===== src/rtl/reg_arb2.sv =====
// Round-robin arbiter sharing a single-port register file between requesters A and B.
// Each grant is one service cycle followed by a registered ack pulse carrying the pre-write data.
module reg_arb2 #(
    parameter int AW = 4,
    parameter int DW = 4
) (
    input  logic          clk,
    input  logic          rst,
    input  logic          a_req,
    input  logic          a_wr,
    input  logic [AW-1:0] a_addr,
    input  logic [DW-1:0] a_wdata,
    output logic          a_ack,
    output logic [DW-1:0] a_rdata,
    input  logic          b_req,
    input  logic          b_wr,
    input  logic [AW-1:0] b_addr,
    input  logic [DW-1:0] b_wdata,
    output logic          b_ack,
    output logic [DW-1:0] b_rdata,
    output logic          rf_we,
    output logic [AW-1:0] rf_addr,
    output logic [DW-1:0] rf_dati,
    input  logic [DW-1:0] rf_dato,
    output logic          busy
);

    typedef enum logic [1:0] {IDLE, SERV_A, SERV_B} state_t;

    state_t state, state_nxt;
    logic   last;  // 0 = A served last, 1 = B served last
    logic   a_eff, b_eff;

    // A requester is not eligible in its own ack cycle, so a held req is not re-granted early.
    assign a_eff = a_req & ~a_ack;
    assign b_eff = b_req & ~b_ack;

    always_ff @(posedge clk or posedge rst) begin
        if (rst) begin
            state   <= IDLE;
            last    <= 1'b1;
            a_ack   <= 1'b0;
            b_ack   <= 1'b0;
            a_rdata <= '0;
            b_rdata <= '0;
        end else begin
            state <= state_nxt;
            a_ack <= (state == SERV_A);
            b_ack <= (state == SERV_B);
            if (state == SERV_A) begin
                a_rdata <= rf_dato;
                last    <= 1'b0;
            end
            if (state == SERV_B) begin
                b_rdata <= rf_dato;
                last    <= 1'b1;
            end
        end
    end

    always_comb begin
        state_nxt = IDLE;
        case (state)
            IDLE: begin
                if (a_eff && b_eff) state_nxt = last ? SERV_A : SERV_B;
                else if (a_eff)     state_nxt = SERV_A;
                else if (b_eff)     state_nxt = SERV_B;
                else                state_nxt = IDLE;
            end
            // The other side's raw req is used here: its ack, if any, belongs to an older access.
            SERV_A:  state_nxt = b_req ? SERV_B : IDLE;
            SERV_B:  state_nxt = a_req ? SERV_A : IDLE;
            default: state_nxt = IDLE;
        endcase
    end

    always_comb begin
        rf_we   = 1'b0;
        rf_addr = '0;
        rf_dati = '0;
        busy    = 1'b0;
        case (state)
            SERV_A: begin
                rf_we   = a_wr;
                rf_addr = a_addr;
                rf_dati = a_wdata;
                busy    = 1'b1;
            end
            SERV_B: begin
                rf_we   = b_wr;
                rf_addr = b_addr;
                rf_dati = b_wdata;
                busy    = 1'b1;
            end
            default: ;
        endcase
    end

endmodule


===== config.mk =====
export PLATFORM = asap7
export DESIGN_NAME = reg_arb2
export DESIGN_NICKNAME = d
export VERILOG_FILES = /design/src/rtl/reg_arb2.sv
export SDC_FILE = /design/constraint.sdc
export NUM_CORES = 1
export LEC_CHECK = 0
export ABC_AREA = 1
export BUFFER_PORTS_ARGS = -buffer_cell BUFx2_ASAP7_75t_R
export CORE_MARGIN = 1
export CORE_UTILIZATION = 50
export CORNER = BC
export DETAILED_ROUTE_END_ITERATION = 6
export HOLD_SLACK_MARGIN = 3.0
export PLACE_DENSITY_LB_ADDON = 0.05
export SETUP_SLACK_MARGIN = 40.0
export SYNTH_ARGS = -nofsm -noshare
export SYNTH_HDL_FRONTEND = slang
export SYNTH_SLANG_ARGS = --single-unit

===== constraint.sdc =====
# times in ps, capacitances in fF
create_clock -name clk -period 398 [get_ports clk]
set_input_delay 19.9 -clock clk [delete_from_list [all_inputs] [get_ports clk]]
set_output_delay 19.9 -clock clk [all_outputs]
set_load 0.5 [all_outputs]

Yosys cells after proc, flatten, opt, wreduce, memory -nomap -nowiden --
Cells that the tools add are included.
Word-level totals: register bits after elaboration 13, input port bits 26, output and inout bits 20, word-level logic and storage cells 29
Operators by class: eq/ne operators 2, multiplexer cells 13, bitwise operators 4, reductions and logical operators 4
Operator list (count):
- $pmux W4 S2 | 2
- $mux W2 | 5
- $pmux W2 S3 | 1
- $mux W1 | 4
- $and A1 B1 Y1 | 2
- $eq A2 B1 Y1 const B | 1
- $eq A2 B2 Y1 const B | 1
- $logic_not A2 Y1 | 1
- $not A1 Y1 | 2
- $pmux W1 S2 | 1
- $reduce_bool A2 Y1 | 1
- $reduce_or A2 Y1 | 1
- $logic_and A1 B1 Y1 | 1

Logic depth before layout (Yosys ltp) --
Gate-level depths: netlist of run 1.
depth after elaboration 6, depth in mapped cells 4

Worst setup path after synthesis of run 1 --
Ideal clock, no wire load.
path kind reg-to-output, from register state[0], to output port rf_addr[0], data arrival time 122.4 ps, slack 255.7 ps, stages on the path, launching flop included 4, buffers on the path 1, path through DFFASRHQNx1 -> NAND2x2 -> BUFx12f -> OAI22x1
On the way: word-level cells in the longest chain between the ends 2
Ends and longest elaborated chain:
- start: declaration | RTL line 30 | state_t state, state_nxt;
- start signal: assignment | RTL line 47 | state <= state_nxt;
- $eq A2 B2 Y1 or $eq A2 B1 Y1 (tied branches) | RTL line 82 | case (state)
- $pmux W4 S2 (*) | RTL line 82
- end: declaration | RTL line 22 | output logic [AW-1:0] rf_addr,
Mark *: on every way between the ends. The rest lies on a longest branch, timed or not.

Worst setup path in the final report of run 1 --
from register state[1], to output port rf_addr[1]
The elaborated chain is that of the path after synthesis.

==> Flow_metrics.wiki, run 1 <==
{| class="wikitable"
! Metric !! Value
|-
| Post-route ant nets || 0
|-
| Global-route wire length before repair || 404 microns
|-
| First-pass detailed-route iteration total || 2
|-
| Hold/Removal Path Class || in2reg
|-
| Tmin final || 202 ps
|-
| Number of pins exceeding their max-slew limit in the final report || 0
|-
| Maximum number of pins on one net before global-route repair || 20
|-
| IO Count || 46
|-
| Worst Skew || 1.74 ps
|-
| Detailed placer's ending HPWL || about 200 microns
|-
| Post-synthesis instance total || 94
|-
| Vias in the first global route || around 1000
|-
| Count of yosys warnings during synthesis || 1
|-
| Proportion of layout cells with a drive suffix above 1 || about two fifths
|-
| Post-route DRC || 0
|-
| Post-layout worst setup margin || between 150 and 200 ps
|-
| Count of instances resized after the clock tree is built || 0
|-
| Post-synth top area share || 41.6%
|-
| P_leak || between 7 and 8 nW
|-
| Reg2reg path depth || 3
|-
| Die Width || between 6 and 7 microns
|-
| Area grow syn2layout || 41.6%
|-
| Share of the clock period used by the worst path || between 50 and 60%
|-
| Start of the worst register-to-register path || state[0]
|-
| Critical path data required time || roughly 380 ps
|-
| Initial Util || between 50% and 60%
|-
| Num CTS Buffers || 3
|-
| Count of endpoints failing setup in the final report || 0
|-
| Pre-CTS WS || roughly 230 ps
|-
| Clock Sinks || 13
|-
| Max Root-Sink Buffers || 2
|-
| #FFs+latches synth || 13
|-
| Count of non-filler cells in the finished layout || approximately 190
|-
| Total Nets Final || about 190
|-
| Largest fanout on the critical path || 18
|-
| Highest attainable clock frequency || 4960 MHz
|-
| Worst VDD drop || roughly 5.3 mV
|-
| Kind of cell adding the most delay to the critical path || flip-flops
|-
| Count of input and output buffers || 45
|-
| Category of the most critical setup path || reg2out
|-
| Peak per-stage delay on the critical path || around 62 ps
|-
| Total congestion overflow after global routing || 0
|-
| Initial DRC count || 13
|-
| Hold Path Stages || 3
|-
| Cell chain of the critical path || NAND2x2 -> OAI22x1 -> BUFx2
|-
| WP buf/inv || 1
|-
| Source-to-sink clock delay at the later pin of the worst-skew pair || ~30 ps
|-
| Routed vias || 925
|-
| Register clock-pin slew on the reported worst setup and hold paths || 17 ps
|-
| Total Routed Length || 240 microns
|-
| Post-route cell area || 16.8 sq um
|-
| Measured slew at the worst slew-check pin || ~87 ps
|-
| WHS Endpoint || state[1]
|-
| Area of the mapped netlist || 11.9 sq um
|-
| Critical path's slowest cell || DFFASRHQNx1_ASAP7_75t_R
|-
| Worst hold slack after final layout || about 4.5 ps
|-
| Leading post-synthesis cells by cell area || DFFASRHQNx1_ASAP7_75t_R (42%), INVx1_ASAP7_75t_R (13%), OAI22x1_ASAP7_75t_R (11%)
|-
| Commonest non-fill, non-tap cells in the layout || BUFx2_ASAP7_75t_R (54), INVx1_ASAP7_75t_R (34), NAND2x1_ASAP7_75t_R (13), DFFASRHQNx1_ASAP7_75t_R (13), TIEHIx1_ASAP7_75t_R (13)
|-
| Root Buffer || BUFx2_ASAP7_75t_R
|-
| Core box area || 22.1 sq um
|-
| H-tree levels || 1
|-
| Post-route core utilization || between 70% and 80%
|-
| Worst endpoint data arrival time || around 180 ps
|-
| Count of inserted antenna diode cells || 0
|-
| Crit. End Element || output pin
|-
| Sum of negative setup slack || 0 ps
|-
| Wire per inst || 1.25 microns
|-
| Number of placed cells counting well taps || 183
|-
| Critical path launch point type || flop
|-
| Capturing point of the worst reg2reg path || b_rdata[1]
|-
| Number of endpoints with negative hold slack in the final report || 0
|-
| Die span in y || ~7 microns
|-
| Areal power density over the cells || 17600 nW/um^2
|-
| Sequential share of the synthesized area || between 40% and 50%
|-
| Total global-route track usage || between 6 and 7%
|-
| Cell type contributing the most total cell area after synthesis || DFFASRHQNx1_ASAP7_75t_R
|-
| Number of buffers inserted by post-CTS setup repair || 0
|-
| Start point of the worst min-delay path || b_req
|-
| Final-layout fill cell count || between 100 and 150
|-
| Clock tree from TritonCTS || done
|-
| Worst slew margin || ~73%
|-
| Routed via count divided by cell count || 4.82
|-
| Max-capacitance violation count || 0
|-
| Die outline area || between 40 and 50 sq um
|-
| Area of placed instances || between 15 and 20 sq um
|-
| Mapped Avg Cell Area || approximately 0.13 sq um
|-
| Worst path depth || 3
|-
| Most common cell after layout, fill and taps aside || BUFx2_ASAP7_75t_R
|-
| Unique masters post-synth || 12
|-
| Worst reg-to-reg setup slack || roughly 240 ps
|-
| Final Wtd Congestion || approximately 0.50
|-
| Result of the run || completed
|-
| # rows || 17
|-
| Unrepaired setup endpoints after global routing || false
|-
| Power Total || 0.296 mW
|}
-- power breakdown --
part | internal, mW | total [mW] | switching (mW)
clock network | 0.0134 | 0.0294 | 0.0160
registers | 0.0829 | 0.101 | 0.0178
logic | 0.0757 | 0.165 | 0.0898
-- Yosys cell counts --
cell,n
INVx1_ASAP7_75t_R,34
NAND2x1_ASAP7_75t_R,13
BUFx12f_ASAP7_75t_R,2
DFFASRHQNx1_ASAP7_75t_R,13
NAND2x2_ASAP7_75t_R,3
TIEHIx1_ASAP7_75t_R,1
INVx4_ASAP7_75t_R,2
AND2x2_ASAP7_75t_R,2
NOR2x1_ASAP7_75t_R,3
OAI21x1_ASAP7_75t_R,11
AND3x1_ASAP7_75t_R,1
OAI22x1_ASAP7_75t_R,9
-- layer usage --
layer / vias to the layer above / global-route usage (%) / wire length [microns]
M6: 0 / 0 / 0
M4: 29 / 2.49 / 18
M7: - / 0 / 0
M3: 62 / 12.8 / 117
M1: 387 / - / -
M2: 447 / 12.7 / 84
M5: 0 / 4.12 / 20
-- registers in the layout, indices dropped and copies added, names as in the netlist --
register	cells
a_rdata	4
b_rdata	4
state	2
last	1
a_ack	1
b_ack	1
-- area by class of cell --
class	instances	area (sq um)	area share, %
tap	34	0.991	5.91
multi-input combinational	42	4.69	28.0
inverter	36	1.66	9.90
tie	13	0.569	3.39
timing repair buffer	50	3.65	21.7
clock buffer	4	0.292	1.74
sequential	13	4.93	29.4
-- how the worst max path moves through the flow --
stage | from | endpoint | slack, ps
6_report | state[1] | rf_addr[1] | 196
5_1_grt | state[1] | rf_dati[2] | 189
2_1_floorplan | state[0] | rf_addr[0] | 256
3_5_place_dp | state[1] | rf_dati[2] | 233
3_3_place_gp | state[1] | rf_addr[1] | 234
4_1_cts | state[1] | rf_addr[2] | 197
-- logic make-up after synthesis --
group           count (synthesis)  share of synthesized area [%]
flops                          13                           41.6
buf+inv                        38                           18.5
other cells                     1                          0.369
compound gates                 20                           21.9
simple gates                   22                           17.7
-- tightest hold or removal path: cells and delay by family --
kind                   cells  cell delay [ps]
and+or+nand+nor            1                9
buffers and inverters      1               13
AOI/OAI and AO/OA          1                6
-- timing repair --
action | in CTS | in global routing
endpoints found under the setup margin | 0 | 0
hold endpoints to repair | 9 | 0
hold buffers | 5 | 0
Note: power is estimated with default switching activity, not from simulation.
==> run 2, diff against run 1 <==
--- a/config.mk
+++ b/config.mk
@@ -5,10 +5,10 @@
 export SDC_FILE = /design/constraint.sdc
 export NUM_CORES = 1
 export LEC_CHECK = 0
-export ABC_AREA = 1
+export ABC_AREA = 0
 export BUFFER_PORTS_ARGS = -buffer_cell BUFx2_ASAP7_75t_R
 export CORE_MARGIN = 1
-export CORE_UTILIZATION = 50
+export CORE_UTILIZATION = 45
 export CORNER = BC
 export DETAILED_ROUTE_END_ITERATION = 6
 export HOLD_SLACK_MARGIN = 3.0
==> constraint.sdc (replaced) <==
# times in ps, capacitances in fF
create_clock -name clk -period 200 [get_ports clk]
set_input_delay 10 -clock clk [delete_from_list [all_inputs] [get_ports clk]]
set_output_delay 10 -clock clk [all_outputs]
set_load 0.5 [all_outputs]
==> run 2 against run 1 <==
  * Worst hold slack improved by 0.64 ps
  * Via count up 6.3%
  * Synthesized cell count down 29%
  * Global-route usage is 0.60 points higher
  * Area after synthesis is 12% lower
  * Critical endpoint is now rf_dati[0]
  * Largest cell class unchanged
  * Largest power group unchanged
==> Flow_metrics.wiki, run 2 <==
{| class="wikitable"
! Metric !! Value
|-
| P_leak || 8.93 nW (was 7.20 nW)
|-
| Post-route cell area || 16.7 sq um (was 16.8 sq um)
|-
| Total Routed Length || 266 microns (was 240 microns)
|-
| Sequential share of the synthesized area || 47.3% (was 41.6%)
|-
| Number of endpoints with negative hold slack in the final report || 0 (unchanged)
|-
| # rows || 17 (unchanged)
|-
| Total congestion overflow after global routing || 0 (unchanged)
|-
| Pre-CTS WS || 47.7 ps (was 233 ps)
|-
| Internal power || 0.394 mW (was 0.172 mW)
|-
| Post-layout worst setup margin || 39.5 ps (was 196 ps)
|-
| Worst slew margin || 73.9% (was 72.9%)
|-
| Result of the run || completed (unchanged)
|-
| Worst VDD drop || 12.7 mV (was 5.34 mV)
|-
| Worst endpoint data arrival time || 151 ps (was 182 ps)
|-
| IO Count || 46 (unchanged)
|-
| Most frequent cells after synthesis || DFFASRHQNx1_ASAP7_75t_R (13), INVx1_ASAP7_75t_R (12), OA21x2_ASAP7_75t_R (8), OR3x1_ASAP7_75t_R (8), AO22x1_ASAP7_75t_R (5) (was INVx1_ASAP7_75t_R (34), DFFASRHQNx1_ASAP7_75t_R (13), NAND2x1_ASAP7_75t_R (13))
|-
| Max-capacitance violation count || 0 (unchanged)
|-
| Die outline area || 46.4 sq um (was 47.2 sq um)
|-
| First-pass detailed-route iteration total || 2 (unchanged)
|-
| Count of non-filler cells in the finished layout || 176 (was 192)
|-
| Power Total || 0.581 mW (was 0.296 mW)
|-
| #FFs+latches synth || 13 (unchanged)
|-
| Post-route DRC || 0 (unchanged)
|-
| Unrepaired setup endpoints after global routing || true (was false)
|-
| Post-synthesis instance total || 67 (was 94)
|-
| Max Root-Sink Buffers || 2 (unchanged)
|-
| Wire per inst || 1.51 microns (was 1.25 microns)
|-
| Highest attainable clock frequency || 6230 MHz
|-
| Die span in y || 6.81 microns (was 6.87 microns)
|-
| H-tree levels || 1 (unchanged)
|-
| Area of placed instances || 14.4 sq um (was 16.1 sq um)
|-
| Registers with the most flip-flops || a_rdata (4), b_rdata (4), state (2) (unchanged)
|-
| Critical path data required time || 190 ps (was 378 ps)
|-
| Count of inserted antenna diode cells || 0 (unchanged)
|-
| Unique masters post-synth || 18 (was 12)
|-
| Register clock-pin slew on the reported worst setup and hold paths || 18 ps (was 17 ps)
|-
| Number of placed cells counting well taps || 154 (was 183)
|-
| Global-route wire length before repair || 394 microns (was 404 microns)
|-
| Source-to-sink clock delay at the later pin of the worst-skew pair || 30 ps (about the same)
|-
| Num CTS Buffers || 3 (unchanged)
|-
| Detailed placer's ending HPWL || 183 microns (was 202 microns)
|-
| Root Buffer || BUFx2_ASAP7_75t_R (unchanged)
|-
| Post-route ant nets || 0 (unchanged)
|-
| Category of the most critical setup path || reg2out (unchanged)
|-
| Number of pins exceeding their max-slew limit in the final report || 0 (unchanged)
|-
| Most numerous cell in the Yosys netlist || DFFASRHQNx1_ASAP7_75t_R (was INVx1_ASAP7_75t_R)
|-
| Proportion of layout cells with a drive suffix above 1 || 63.4% (was 38.6%)
|-
| Most common cell after layout, fill and taps aside || BUFx2_ASAP7_75t_R (unchanged)
|-
| Sequential share of power || 30.5% (was 34.1%)
|-
| Prevailing post-synth register cell || DFFASRHQNx1_ASAP7_75t_R (unchanged)
|-
| Switching power summed over all nets || 0.187 mW (was 0.124 mW)
|-
| Vias in the first global route || 952 (was 989)
|-
| Area of the mapped netlist || 10.4 sq um (was 11.9 sq um)
|-
| Share of power burned in the clock network || 10.1% (was 9.9%)
|-
| Post-synth top area share || 47.3% (was 41.6%)
|-
| Final Wtd Congestion || 0.509 (was 0.500)
|-
| Total global-route track usage || 7.14% (was 6.54%)
|-
| Area grow syn2layout || 60.2% (was 41.6%)
|-
| Total Nets Final || 169 (was 185)
|-
| Core box area || 21.8 sq um (was 22.1 sq um)
|-
| Leading post-synthesis cells by cell area || DFFASRHQNx1_ASAP7_75t_R (47%), OA21x2_ASAP7_75t_R (7.8%), OR3x1_ASAP7_75t_R (6.7%) (was DFFASRHQNx1_ASAP7_75t_R (42%), INVx1_ASAP7_75t_R (13%), OAI22x1_ASAP7_75t_R (11%))
|-
| Initial Util || 47.7% (was 53.7%)
|-
| Switching share of power || 32.2% (was 41.8%)
|-
| Final-layout fill cell count || 108 (was 137)
|-
| Cell type contributing the most total cell area after synthesis || DFFASRHQNx1_ASAP7_75t_R (unchanged)
|-
| Largest fanout on the critical path || 7 (was 18)
|-
| Routed via count divided by cell count || 5.59 (was 4.82)
|-
| Critical path launch point type || flop (unchanged)
|-
| Sum of negative setup slack || 0 ps (unchanged)
|-
| Die Width || 6.81 microns (was 6.87 microns)
|-
| Tmin final || 161 ps
|-
| Post-route core utilization || 76.5% (was 76.1%)
|-
| Combinational cell fraction of total power || 59.4% (was 56.0%)
|-
| Crit. End Element || output pin (unchanged)
|-
| Count of input and output buffers || 45 (unchanged)
|-
| Maximum number of pins on one net before global-route repair || 14 (was 20)
|-
| Worst hold slack after final layout || 5.11 ps (was 4.47 ps)
|-
| Mapped Avg Cell Area || 0.155 sq um (was 0.126 sq um)
|-
| Clock Sinks || 13 (unchanged)
|-
| Count of endpoints failing setup in the final report || 0 (unchanged)
|-
| Count of yosys warnings during synthesis || 1 (unchanged)
|-
| Worst Skew || 1.63 ps (was 1.74 ps)
|-
| Areal power density over the cells || 34800 nW/um^2 (was 17600 nW/um^2)
|-
| Synth async-reset ratio || 100% (unchanged)
|-
| Hold/Removal Path Class || in2reg (unchanged)
|-
| Routed vias || 983 (was 925)
|-
| Clock tree from TritonCTS || done (unchanged)
|-
| Commonest non-fill, non-tap cells in the layout || BUFx2_ASAP7_75t_R (44), BUFx3_ASAP7_75t_R (19), DFFASRHQNx1_ASAP7_75t_R (13), TIEHIx1_ASAP7_75t_R (13), INVx1_ASAP7_75t_R (12) (was BUFx2_ASAP7_75t_R (54), INVx1_ASAP7_75t_R (34), NAND2x1_ASAP7_75t_R (13), DFFASRHQNx1_ASAP7_75t_R (13), TIEHIx1_ASAP7_75t_R (13))
|-
| Share of the clock period used by the worst path || 80.3%
|-
| Measured slew at the worst slew-check pin || 83.6 ps (was 86.7 ps)
|-
| Initial DRC count || 15 (was 13)
|}
[run 2: cell types whose count changed after synthesis, moves of 5 or more]
cell | previous run | this run
AO22x1_ASAP7_75t_R | 0 | 5
INVx1_ASAP7_75t_R | 34 | 12
NAND2x1_ASAP7_75t_R | 13 | 1
OA21x2_ASAP7_75t_R | 0 | 8
OAI21x1_ASAP7_75t_R | 11 | 1
OAI22x1_ASAP7_75t_R | 9 | 0
OR3x1_ASAP7_75t_R | 0 | 8
[run 2: cell type report]
cell class	count	area, sq um	share of cell area, %
flip-flops and latches	13	4.93	29.5
multi-input cells	37	4.29	25.7
clock buffers	4	0.292	1.75
tie cells	13	0.569	3.41
well taps	34	0.991	5.94
inverters	14	0.744	4.46
repair buffers	61	4.87	29.2
[run 2: kinds of logic after synthesis]
family / share of synthesized area [%]
AND/OR/NAND/NOR: 13.9
flip-flops: 47.3
AO/OA/AOI/OAI: 22.5
other: 0.420
adder cells (fa/ha/maj): 1.26
buffers and inverters: 14.6
[run 2: path summary, 6_finish.rpt]
check	start	to	slack (ps)	depth (start not counted)
max reg2reg	state[0]	a_rdata[3]	59	6
max	state[1]	rf_dati[0]	39	5
max in group asynchronous	rst	last	155	3
min reg2reg	b_rdata[2]	b_rdata[2]	49	2
min	b_req	state[1]	5	4
min in group asynchronous	rst	a_rdata[0]	7	3
[run 2: routing by layer]
| metal | track usage [%] | vias up | wire, microns |
|---|---|---|---|
| M1 | - | 362 | - |
| M2 | 13.5 | 515 | 84 |
| M3 | 13.5 | 77 | 125 |
| M4 | 4.67 | 29 | 37 |
| M5 | 3.80 | 0 | 20 |
| M6 | 0 | 0 | 0 |
| M7 | 0 | - | 0 |
[run 2: critical path, stage by stage (launching register included)]
cell and delay, ps:
DFFASRHQNx1_ASAP7_75t_R 44, BUFx6f_ASAP7_75t_R 17, INVx6_ASAP7_75t_R 7, AND2x4_ASAP7_75t_R 16, AO22x2_ASAP7_75t_R 20, BUFx3_ASAP7_75t_R 12
[run 2: repair_timing]
| item | CTS | global route |
|---|---|---|
| endpoints found under the hold margin | 14 | 0 |
| setup buffers | 9 | 3 |
| hold buffers | 4 | 0 |
| resized for setup | 2 | 17 |
| endpoints found under the setup margin | 10 | 10 |
| cloned | 2 | 0 |
| pin swaps | 1 | 11 |
[run 2: power groups by stage]
stage | clock network [mW] | registers [mW] | logic, mW
after detailed placement | 0 | 0.195 | 0.245
after floorplan | 0 | 0.178 | 0.207
after global routing | 0.0606 | 0.178 | 0.358
after CTS | 0.0586 | 0.177 | 0.316
final | 0.0588 | 0.177 | 0.345
after global placement | 0 | 0.195 | 0.244
==> run 3, diff against run 2 <==
==> constraint.sdc (replaced) <==
# times in ps, capacitances in fF
create_clock -name clk -period 150 [get_ports clk]
set_input_delay 7.5 -clock clk [delete_from_list [all_inputs] [get_ports clk]]
set_output_delay 7.5 -clock clk [all_outputs]
set_load 0.5 [all_outputs]
==> run 3 against run 2 <==
  * The flow now finishes with violations (setup timing)
  * Setup slack got worse by 54 ps
  * Utilization increased by 5.7 points
  * Sequential cell count unchanged
  * Worst hold slack got worse by 0.91 ps
  * Global-route usage increased by 0.068 points
  * Largest cell class is now non-clock buffers
==> Flow_metrics.wiki, run 3 (synthesis gave the netlist of run 2 again) <==
{| class="wikitable"
! Metric !! Value
|-
| Result of the run || complete, but fails checks (was completed)
|-
| Failing checks || setup timing
|-
| Number of pins exceeding their max-slew limit in the final report || 0 (unchanged)
|-
| Core box area || 21.8 sq um (unchanged)
|-
| Pre-CTS WS || 14.1 ps (was 47.7 ps)
|-
| Worst endpoint data arrival time || 157 ps (was 151 ps)
|-
| First-pass detailed-route iteration total || 2 (unchanged)
|-
| Final Wtd Congestion || 0.502 (was 0.509)
|-
| Root Buffer || BUFx2_ASAP7_75t_R (unchanged)
|-
| Number of endpoints with negative hold slack in the final report || 0 (unchanged)
|-
| Wire per inst || 1.69 microns (was 1.51 microns)
|-
| Count of inserted antenna diode cells || 0 (unchanged)
|-
| Most common cell after layout, fill and taps aside || BUFx2_ASAP7_75t_R (unchanged)
|-
| Areal power density over the cells || 47500 nW/um^2 (was 34800 nW/um^2)
|-
| Maximum number of pins on one net before global-route repair || 15 (was 14)
|-
| Registers with the most flip-flops || a_rdata (4), b_rdata (4), state (2) (unchanged)
|-
| Source-to-sink clock delay at the later pin of the worst-skew pair || 31 ps (was 30 ps)
|-
| Max-capacitance violation count || 0 (unchanged)
|-
| Total global-route track usage || 7.20% (was 7.14%)
|-
| Register clock-pin slew on the reported worst setup and hold paths || 17 ps (was 18 ps)
|-
| Unrepaired setup endpoints after global routing || true (unchanged)
|-
| Register cell area after layout || 4.93 sq um (unchanged)
|-
| Total Nets Final || 178 (was 169)
|-
| Hold/Removal Path Class || in2async (was in2reg)
|-
| Post-route ant nets || 0 (unchanged)
|-
| Commonest non-fill, non-tap cells in the layout || BUFx2_ASAP7_75t_R (42), BUFx3_ASAP7_75t_R (22), DFFASRHQNx1_ASAP7_75t_R (13), TIEHIx1_ASAP7_75t_R (13), INVx1_ASAP7_75t_R (12) (was BUFx2_ASAP7_75t_R (44), BUFx3_ASAP7_75t_R (19), DFFASRHQNx1_ASAP7_75t_R (13), TIEHIx1_ASAP7_75t_R (13), INVx1_ASAP7_75t_R (12))
|-
| Clock tree from TritonCTS || done (unchanged)
|-
| Clock Sinks || 13 (unchanged)
|-
| WP buf/inv || 2 (was 3)
|-
| Routed vias || 1079 (was 983)
|-
| Post-layout worst setup margin || -14.2 ps (was 39.5 ps)
|-
| WL M3 || 151 microns (was 125 microns)
|-
| Largest fanout on the critical path || 8 (was 7)
|-
| Routed via count divided by cell count || 5.83 (was 5.59)
|-
| Die outline area || 46.4 sq um (unchanged)
|-
| Proportion of layout cells with a drive suffix above 1 || 65.6% (was 63.4%)
|-
| Critical path data required time || 143 ps (was 190 ps)
|-
| Measured slew at the worst slew-check pin || 82.9 ps (was 83.6 ps)
|-
| Die Width || 6.81 microns (unchanged)
|-
| Total Routed Length || 313 microns (was 266 microns)
|-
| Initial Util || 47.7% (unchanged)
|-
| Area taken by multi-input logic gates || 4.33 sq um (was 4.29 sq um)
|-
| Category of the most critical setup path || reg2out (unchanged)
|-
| Reg2reg path depth || 6 (unchanged)
|-
| Cell chain of the critical path || BUFx6f -> AND2x4 -> AO22x2 -> BUFx3 (was BUFx6f -> INVx6 -> AND2x4 -> AO22x2 -> BUFx3)
|-
| Final-layout fill cell count || 97 (was 108)
|-
| Worst path depth || 4 (was 5)
|-
| Worst slew margin || 74.1% (was 73.9%)
|-
| # rows || 17 (unchanged)
|-
| Share of the clock period used by the worst path || 109%
|-
| Global-route wire length before repair || 405 microns (was 394 microns)
|-
| Power Total || 0.852 mW (was 0.581 mW)
|-
| Post-route core utilization || 82.2% (was 76.5%)
|-
| Highest attainable clock frequency || ~6000 MHz
|-
| Count of endpoints failing setup in the final report || 15 (was 0)
|-
| Peak per-stage delay on the critical path || 55 ps (was 44 ps)
|-
| Kind of cell adding the most delay to the critical path || flip-flops (unchanged)
|-
| Wire length on M2 || 97 microns (was 84 microns)
|-
| Tmin final || 164 ps
|-
| Total congestion overflow after global routing || 0 (unchanged)
|-
| Count of input and output buffers || 45 (unchanged)
|-
| Area grow syn2layout || 72.3% (was 60.2%)
|-
| IO Count || 46 (unchanged)
|-
| H-tree levels || 1 (unchanged)
|-
| Detailed placer's ending HPWL || 196 microns (was 183 microns)
|-
| Crit. End Element || output pin (unchanged)
|-
| Die span in y || 6.81 microns (unchanged)
|-
| P_leak || 10.2 nW (was 8.93 nW)
|-
| Worst Skew || 1.63 ps (about the same)
|-
| Worst hold slack after final layout || 4.20 ps (was 5.11 ps)
|-
| Post-route DRC || 0 (unchanged)
|-
| Initial DRC count || 28 (was 15)
|-
| Detailed-routed wire length on M4 || 39 microns (was 37 microns)
|-
| Critical path's slowest cell || DFFASRHQNx1_ASAP7_75t_R (unchanged)
|-
| Worst VDD drop || 16.6 mV (was 12.7 mV)
|-
| Max Root-Sink Buffers || 2 (unchanged)
|-
| Vias in the first global route || 965 (was 952)
|-
| Num CTS Buffers || 3 (unchanged)
|-
| Sum of negative setup slack || -127 ps (was 0 ps)
|-
| Critical path launch point type || flop (unchanged)
|}
-- run 3: worst min-delay path, stage by stage --
cell and delay (ps):
BUFx2_ASAP7_75t_R 10, BUFx2_ASAP7_75t_R 12, INVx1_ASAP7_75t_R 32
-- run 3: path summary, 6_finish.rpt --
kind / start / to / slack [ps]
worst max-delay path: state[1] / rf_we / -14
worst min-delay path: rst / b_rdata[3] / 4
worst max register to register: state[1] / b_rdata[2] / -2
worst min register to register: a_rdata[3] / a_rdata[3] / 49
max in group asynchronous: rst / last / 108
min in group clk: rf_dato[2] / a_rdata[2] / 7
-- run 3: per-stage QoR --
step	std cells	area [sq um]
after floorplan	79	10.9
after global placement	157	14.7
after detailed placement	157	14.7
after CTS	176	16.8
after global routing	185	17.9
final	185	17.9
-- run 3: final cells by class --
type	count	area share, %
well taps	34	5.53
inverters	14	3.90
multi-input cells	37	24.1
repair buffers	70	34.1
clock buffers	4	1.63
flip-flops and latches	13	27.5
tie cells	13	3.17
-- run 3: report_power, final --
part | total [mW] | internal (mW) | switching, mW
registers | 0.240 | 0.214 | 0.0265
logic | 0.533 | 0.335 | 0.198
clock network | 0.0787 | 0.0355 | 0.0432
-- run 3: timing repair --
action                                 CTS  global route
hold buffers                             5             0
pin swaps                               11             4
endpoints found under the hold margin   14             0
gates resized for setup                 22             9
setup endpoints to repair               23            25
setup buffers                            9             8
cloned                                   1             1
-- run 3: layer usage --
layer	part of all wire (%)	GRT usage, %
M5	7.3	3.51
M7	0	0
M3	48	13.5
M2	31	14.5
M4	12	4.19
M6	0	0
